File: config.mk
export PLATFORM = asap7
export DESIGN_NAME = command_frame_decoder
export DESIGN_NICKNAME = d
export VERILOG_FILES = /design/src/rtl/command_frame_decoder.sv
export SDC_FILE = /design/constraint.sdc
export NUM_CORES = 1
export LEC_CHECK = 0
export BUFFER_PORTS_ARGS = -buffer_cell BUFx4_ASAP7_75t_R
export CORE_ASPECT_RATIO = 1.1
export CORE_UTILIZATION = 55
export CORNER = TC
export CTS_CLUSTER_SIZE = 10
export DETAILED_ROUTE_END_ITERATION = 6
export PLACE_DENSITY = 0.81
export SLEW_MARGIN = 10
export SYNTH_ARGS = -nofsm -noshare
export SYNTH_HDL_FRONTEND = slang
export SYNTH_SLANG_ARGS = --single-unit
export TNS_END_PERCENT = 5
File: constraint.sdc
# times in ps, capacitances in fF
create_clock -name Clock -period 440 [get_ports Clock]
set_input_delay 22 -clock Clock [delete_from_list [all_inputs] [get_ports Clock]]
set_output_delay 22 -clock Clock [all_outputs]
set_load 1 [all_outputs]
File: src/rtl/command_frame_decoder.sv
// Command frame decoder: pops 40-bit frames from an RX FIFO, performs the register
// read or write they carry, and pushes a 40-bit response frame into a TX FIFO.
module command_frame_decoder #(
  parameter int unsigned Read_Timeout = 255,
  parameter bit          Write_Echo   = 1'b1
) (
  input  logic        Clock,
  input  logic        Reset,
  input  logic        RX_Fifo_Empty,
  input  logic [39:0] RX_Fifo_Data,
  output logic        RX_Fifo_RE,
  input  logic        TX_Fifo_Full,
  output logic        TX_Fifo_WE,
  output logic [39:0] TX_Fifo_Data,
  output logic [6:0]  Reg_Addr,
  output logic [31:0] Reg_WData,
  output logic        Reg_WE,
  output logic        Reg_RE,
  input  logic [31:0] Reg_RData,
  input  logic        Reg_RValid,
  output logic        Busy,
  output logic [7:0]  Error_Count
);

  typedef enum logic [2:0] {IDLE, FETCH, LATCH, EXEC, RWAIT, RESP} state_t;

  localparam logic [15:0] TimeoutLast = 16'(Read_Timeout - 1);

  state_t      state_q, state_d;
  logic [39:0] frame_q, frame_d;
  logic [15:0] timer_q, timer_d;
  logic [7:0]  err_q, err_d;
  logic        rx_re_q, rx_re_d;
  logic        tx_we_q, tx_we_d;
  logic [39:0] tx_data_q, tx_data_d;
  logic [6:0]  reg_addr_q, reg_addr_d;
  logic [31:0] reg_wdata_q, reg_wdata_d;
  logic        reg_we_q, reg_we_d;
  logic        reg_re_q, reg_re_d;
  logic        busy_q, busy_d;

  always_comb begin
    state_d     = state_q;
    frame_d     = frame_q;
    timer_d     = timer_q;
    err_d       = err_q;
    rx_re_d     = 1'b0;
    tx_we_d     = 1'b0;
    tx_data_d   = tx_data_q;
    reg_addr_d  = reg_addr_q;
    reg_wdata_d = reg_wdata_q;
    reg_we_d    = 1'b0;
    reg_re_d    = 1'b0;

    unique case (state_q)
      IDLE: begin
        if (!RX_Fifo_Empty) begin
          state_d = FETCH;
          rx_re_d = 1'b1;
        end
      end
      FETCH: state_d = LATCH;
      LATCH: begin
        // Strobes are registered, so they are decoded from the FIFO word here to be high during EXEC.
        frame_d    = RX_Fifo_Data;
        reg_addr_d = RX_Fifo_Data[38:32];
        if (RX_Fifo_Data[39]) begin
          reg_re_d = 1'b1;
        end else begin
          reg_we_d    = 1'b1;
          reg_wdata_d = RX_Fifo_Data[31:0];
        end
        state_d = EXEC;
      end
      EXEC: begin
        if (frame_q[39]) begin
          timer_d = '0;
          state_d = RWAIT;
        end else if (Write_Echo) begin
          tx_data_d = frame_q;
          state_d   = RESP;
        end else begin
          state_d = IDLE;
        end
      end
      RWAIT: begin
        // Valid data takes priority over a timeout landing in the same cycle.
        if (Reg_RValid) begin
          tx_data_d = {frame_q[39:32], Reg_RData};
          state_d   = RESP;
        end else if (timer_q == TimeoutLast) begin
          tx_data_d = {8'hFF, 24'h000000, frame_q[39:32]};
          if (err_q != 8'hFF) err_d = err_q + 8'd1;
          state_d = RESP;
        end else begin
          timer_d = timer_q + 16'd1;
        end
      end
      RESP: begin
        if (!TX_Fifo_Full) begin
          tx_we_d = 1'b1;
          state_d = IDLE;
        end
      end
      default: state_d = IDLE;
    endcase

    // The frame stays busy through the cycle its response strobe is on the TX FIFO.
    busy_d = (state_d != IDLE) || tx_we_d;
  end

  always_ff @(posedge Clock) begin
    if (Reset) begin
      state_q     <= IDLE;
      frame_q     <= '0;
      timer_q     <= '0;
      err_q       <= '0;
      rx_re_q     <= 1'b0;
      tx_we_q     <= 1'b0;
      tx_data_q   <= '0;
      reg_addr_q  <= '0;
      reg_wdata_q <= '0;
      reg_we_q    <= 1'b0;
      reg_re_q    <= 1'b0;
      busy_q      <= 1'b0;
    end else begin
      state_q     <= state_d;
      frame_q     <= frame_d;
      timer_q     <= timer_d;
      err_q       <= err_d;
      rx_re_q     <= rx_re_d;
      tx_we_q     <= tx_we_d;
      tx_data_q   <= tx_data_d;
      reg_addr_q  <= reg_addr_d;
      reg_wdata_q <= reg_wdata_d;
      reg_we_q    <= reg_we_d;
      reg_re_q    <= reg_re_d;
      busy_q      <= busy_d;
    end
  end

  assign RX_Fifo_RE   = rx_re_q;
  assign TX_Fifo_WE   = tx_we_q;
  assign TX_Fifo_Data = tx_data_q;
  assign Reg_Addr     = reg_addr_q;
  assign Reg_WData    = reg_wdata_q;
  assign Reg_WE       = reg_we_q;
  assign Reg_RE       = reg_re_q;
  assign Busy         = busy_q;
  assign Error_Count  = err_q;

endmodule

# Yosys cells after proc, flatten, opt, wreduce, memory -nomap -nowiden
# Index checks and enable logic that the tools add are counted.
classes:
  add_sub_neg: 2
  bitwise: 4
  eq_ne: 12
  reduce_logical: 10
  muxes: 19
ops:
  columns: ["op", "n"]
  rows:
  - ["40-bit 2-to-1 mux", 3]
  - ["40-bit case mux with 2 select lines", 1]
  - ["16-bit 2-to-1 mux", 3]
  - ["16-bit case mux with 2 select lines", 1]
  - ["3-bit case mux with 6 select lines", 1]
  - ["16-bit by 1-bit adder with 16-bit output (second input constant)", 1]
  - ["16-bit by 8-bit equality test with 1-bit output (second input constant)", 1]
  - ["3-bit 2-to-1 mux", 4]
  - ["8-bit by 1-bit adder with 8-bit output (second input constant)", 1]
  - ["2-bit inequality test (second input constant)", 4]
  - ["8-bit inequality test (second input constant)", 1]
  - ["4-bit AND reduction", 2]
  - ["3-bit by 2-bit equality test with 1-bit output (second input constant)", 2]
  - ["3-bit equality test (second input constant)", 2]
  - ["1-bit 2-to-1 mux", 6]
  - ["1-bit NOT", 4]
  - ["2-bit OR reduction", 2]
  - ["3-bit by 1-bit equality test with 1-bit output (second input constant)", 1]
  - ["3-bit zero test", 1]
  - ["3-bit inequality test (second input constant)", 1]
  - ["3-bit AND reduction", 1]
  - ["3-bit nonzero test", 1]
  - ["2-bit AND reduction", 1]
  - ["2-bit nonzero test", 1]
  - ["1-bit logical OR", 1]
totals:
  input_bits: 77
  elab_cells: 59
  regBits: 151

# Longest topological paths before layout
depth:
  word_depth: 6
  mapped_depth: 10

# Least setup slack after synthesis
# No wires, ideal clock.
synth_timing:
  path_kind: "register -> register"
  start: "register timer_q[1]"
  end: "register timer_q[15]"
  slack_ps: 107.2
  synth_period_minus_slack_ps: 332.8
  t_arrival_ps: 315.1
  path_stages_with_launch: 7
  cell_sequence: "DFFHQNx1 > OR4x2 > OR5x1 > OR4x1 > OR4x2 > INVx1 > AO21x2"
synth_between:
  elab_chain_cells: 4
  word_cells_on_any_way: 7
  cone_classes: "1 x add/sub; 2 x eq/ne; 3 x mux; 1 x reduce/logical"
synth_rtl:
  columns: ["item", "line_no", "rtl"]
  rows:
  - ["from (decl)", "31", "logic [15:0] timer_q, timer_d;"]
  - ["from (signal assigned)", "129", "timer_q <= timer_d;"]
  - ["16-bit by 1-bit adder with 16-bit output", "96", "timer_d = timer_q + 16'd1;"]
  - ["16-bit 2-to-1 mux", "91", "end else if (timer_q == TimeoutLast) begin"]
  - ["16-bit 2-to-1 mux", "88", "if (Reg_RValid) begin"]
  - ["16-bit case mux with 2 select lines", "55", "unique case (state_q)"]
# Several ways; a longest one is shown, not always the timed one. The select of a mux whose other input is x is not followed.
# A chain may end at the register's enable or synchronous reset.

# Worst setup path after layout
layout_timing:
  start: "register state_q[1]"
  end: "register tx_data_q[19], in the netlist TX_Fifo_Data[19]"
layout_between:
  elab_chain_cells: 3
  word_cells_on_any_way: 7
  cone_classes: "4 x eq/ne; 1 x mux; 2 x reduce/logical"
layout_rtl:
  columns: ["item", "line_no", "rtl"]
  rows:
  - ["from (decl)", "29", "state_t state_q, state_d;"]
  - ["from (signal assigned)", "127", "state_q <= state_d;"]
  - ["3-bit equality test / 3-bit by 2-bit equality test with 1-bit output (equally long branches)", "55", null]
  - ["3-bit inequality test (no source line), or another cell as far along", null, null]
  - ["3-bit AND reduction (no source line)", null, null]
  - ["to (signal assigned)", "133", "tx_data_q <= tx_data_d;"]
  - ["to (decl)", "35", "logic [39:0] tx_data_q, tx_data_d;"]
# Several ways; a longest one is shown, not always the timed one.

==> run_results.csv <==
group,metric,value,unit
run_status,status,"finished, final reports clean",
worst_setup_path,cp_max_fo,32,
synthesis,ys_types,32,
clocking,numCtsBuffers,17,
grt,grt_use_total,11.48,%
cells_and_area,area_growth_syn_to_layout,28.41,%
drt,drc,0,
worst_setup_path,r2r_start,"state_q[1]$_SDFF_PP0_",
die,die_w,14.91,um
clocking,cts_buffer_depth,2,
synthesis,synth.ff_latch_count,144,
die,die_h,16.21,um
worst_setup_path,critPathSlowestCell,"DFFHQNx1",
die,core,180.4,um^2
synthesis,yosys.area_share.simple,23.98,%
die,start_util,55.92,%
clocking,cts_tree,"built",
drt,drtIter0Drc,335,
die,die-area,241.7,um^2
cells_and_area,postLayoutCellArea,129.6,um^2
worst_setup_path,reg2reg_to,"TX_Fifo_Data[19]$_SDFFE_PP0P_",
worst_setup_path,path_cells,"NAND2x2 -> OR5x1 -> OR5x1 -> NAND2x2 -> NAND2x1 -> BUFx3 -> AO21x2",
power,leakagePower,135.1,nW
timing,slew_headroom,33.13,%
power,finalPower,1.097,mW
placed_design,io_buffer_count,168,
worst_setup_path,endpoint_kind,"register",
worst_hold_path,holdPathEnd,"Reg_WE$_SDFF_PP0_",
power,power_frac_seq,42.8,%
timing,hold_viol,0,
synthesis,syn-instance-count,828,
synthesis,synth_comb_area_leader,"simple AND/OR/NAND/NOR gates",
worst_setup_path,critPathLaunchType,"register",
worst_setup_path,r2r_setup_slack,63,ps
power,max-vdd-ir-drop,3.193,mV
grt,grt_pass1_vias,7420,
timing,worst_pin_slew,214.0,ps
worst_setup_path,critical_path_required,517,ps
worst_hold_path,hold_depth,4,
die,rows,52,
drt,routed_wl,2277,um
timing,setup_viol,0,
drt,vias,7993,
placed_design,place.gp.congestion,0.5651,
cells_and_area,n_antenna_cell,0,
grt,grt_overflow,0,
placed_design,dpl.hpwl,1556,um
worst_setup_path,cpPeakStageDelay,87,ps
timing,report.final.slew_viol_count,0,
drt,via_per_inst,6.938,
cells_and_area,finalNetCount,1112,
clocking,clock_latency,84,ps
synthesis,synth_area,100.9,um^2
clocking,htreeDepth,4,
timing,whs,5.506,ps
drt,wire_per_inst,1.977,um
synthesis,yosysSeqAreaShare,41.61,%
power,p_switching,307.4,uW
synthesis,synth_nets,905,
worst_setup_path,arrival,454,ps
power,pwr-share-clk,37.6,%
worst_setup_path,ff2ff_path_depth,7,
flow_run,drv_cap,0,
placed_design,postPlaceCellArea,116.9,um^2
clocking,cts-root-buf,"BUFx4",
worst_setup_path,worstSetupPathType,"register to register",
synthesis,synth_fa_ha_area_share,0,%
worst_hold_path,hold_start,"RX_Fifo_Data[39]",
cells_and_area,utilization,71.81,%
synthesis,yosysWarnings,1,
synthesis,synth_compound_area_share,22.01,%
placed_design,dp_cells,1040,
timing,period_share,85.76,%
power,power_density,8465,nW/um^2
timing,setup_tns,0,ps
power,swShare,28.02,%
die,pin_count,169,
synthesis,avgSynthCellArea,0.1219,um^2
timing,skew,5.123,ps
clocking,clk_pin_slew,17,ps
timing,worst_slack,62.66,ps
drt,ant_nets,0,
synthesis,synth_xor_area_share,0.4768,%
placed_design,pre_cts_slack,70.72,ps
drt,drt_pre_antenna_iters,4,
cells_and_area,drive_gt1_share,43.99,%
worst_hold_path,hold_path.class,"primary input to register",
clocking,clock-sinks,144,
timing,period_needed,377.3,ps
power,p_int,789.3,uW
power,p_comb_share,19.6,%
cells_and_area,fin_cells,1152,
grt,grt_max_degree,113,
grt,grt_pass1_wl,3610,um
timing,rsz0062_at_grt,"false",
timing,fmax,2.650,GHz
==> sequential cells by signal, summed over array words and instances (netlist names) <==
register,count
Error_Count,8
TX_Fifo_Data,40
Busy,1
TX_Fifo_WE,1
RX_Fifo_RE,1
Reg_WData,32
timer_q,16
Reg_WE,1
frame_q,40
Reg_RE,1
state_q,3
==> area by class of cell <==
cell class,count,area [um^2]
clock buffers,19,4.243
clock inverters,13,2.610
fillers,927,50.87
inverters,142,6.226
multi-input cells,467,46.89
flip-flops and latches,144,41.99
well taps,104,3.033
repair buffers,263,24.58
==> placed cells by master (no fill, tap or decap), types with 21 or more instances in the layout <==
cell type | synthesis | layout
AND3x1 | 34 | 34
AND4x1 | 34 | 34
AO21x1 | 58 | 58
AO21x2 | 22 | 22
AOI21x1 | 22 | 22
BUFx2 | 65 | 80
BUFx4 | 0 | 169
DFFHQNx1 | 144 | 144
INVx1 | 142 | 141
NAND2x1 | 63 | 63
NOR2x1 | 32 | 32
OA211x2 | 83 | 83
OR2x2 | 36 | 36
OR3x1 | 21 | 21
==> critical path: cells and delay by family, from the launching register on <==
| kind | cells | cell delay [ps] |
|---|---|---|
| compound gates | 1 | 40 |
| buf+inv | 1 | 44 |
| flops | 1 | 87 |
| simple gates | 5 | 189 |
==> synth_stat cells <==
cell type	number	area [um^2]
DFFHQNx1	144	41.99
INVx1	142	6.211
OA211x2	83	9.681
BUFx2	65	4.739
NAND2x1	63	5.511
AO21x1	58	5.074
OR2x2	36	3.149
AND3x1	34	2.974
AND4x1	34	3.470
NOR2x1	32	2.799
AO21x2	22	2.245
AOI21x1	22	2.566
OR3x1	21	1.837
OR4x1	12	1.225
AOI211x1	8	1.400
OR5x1	8	0.9331
AND2x2	7	0.6124
BUFx3	6	0.5249
OR4x2	6	0.6998
OA21x2	5	0.5103
BUFx6f	3	0.4374
OAI21x1	3	0.3499
AND5x1	2	0.2333
AO32x1	2	0.2333
NAND2x2	2	0.2916
XNOR2x2	2	0.3208
AND2x4	1	0.1458
AO221x1	1	0.1458
BUFx4f	1	0.1166
NAND3x1	1	0.1604
NOR3x1	1	0.1604
XOR2x2	1	0.1604
==> logic make-up after synthesis <==
group                     after synthesis
xor gates and xnor gates                3
buffers and inverters                 217
DFF                                   144
AOI/OAI and AO/OA                     204
and+or+nand+nor                       260
==> how the worst max path moves through the flow <==
stage / to / cells past startpoint / startpoint
floorplan: timer_q[15]$_SDFFE_PP0P_ / 6 / timer_q[1]$_SDFFE_PP0P_
global placement: TX_Fifo_Data[39]$_SDFFE_PP0P_ / 7 / state_q[1]$_SDFF_PP0_
detailed placement: TX_Fifo_Data[18]$_SDFFE_PP0P_ / 7 / state_q[1]$_SDFF_PP0_
CTS: TX_Fifo_Data[18]$_SDFFE_PP0P_ / 7 / state_q[1]$_SDFF_PP0_
global route: TX_Fifo_Data[24]$_SDFFE_PP0P_ / 7 / state_q[1]$_SDFF_PP0_
finish: TX_Fifo_Data[19]$_SDFFE_PP0P_ / 7 / state_q[1]$_SDFF_PP0_
==> timing repair <==
| item | 4_1_cts | 5_1_grt |
|---|---|---|
| gates resized for setup | 0 | 0 |
| setup buffers | 0 | 0 |
| hold buffers | 80 | 0 |
| hold endpoints to repair | 86 | 0 |
==> routing by layer <==
metal | routed length [um] | track usage, % | up-vias
M3 | 1034 | 20.92 | 549
M7 | 0 | 0 | -
M6 | 0 | 0 | 0
M2 | 890 | 27.00 | 4139
M5 | 110 | 3.996 | 0
M4 | 242 | 4.653 | 121
M1 | - | - | 3184
==> power by group through the flow <==
stage                     clock [mW]  combinational [mW]  sequential [mW]
after global routing           0.428               0.225            0.470
after detailed placement           0               0.201            0.482
final                          0.413               0.215            0.469
after CTS                      0.414               0.214            0.469
after floorplan                    0               0.150            0.475
after global placement             0               0.200            0.482
Power figures use the tool's default switching activity.
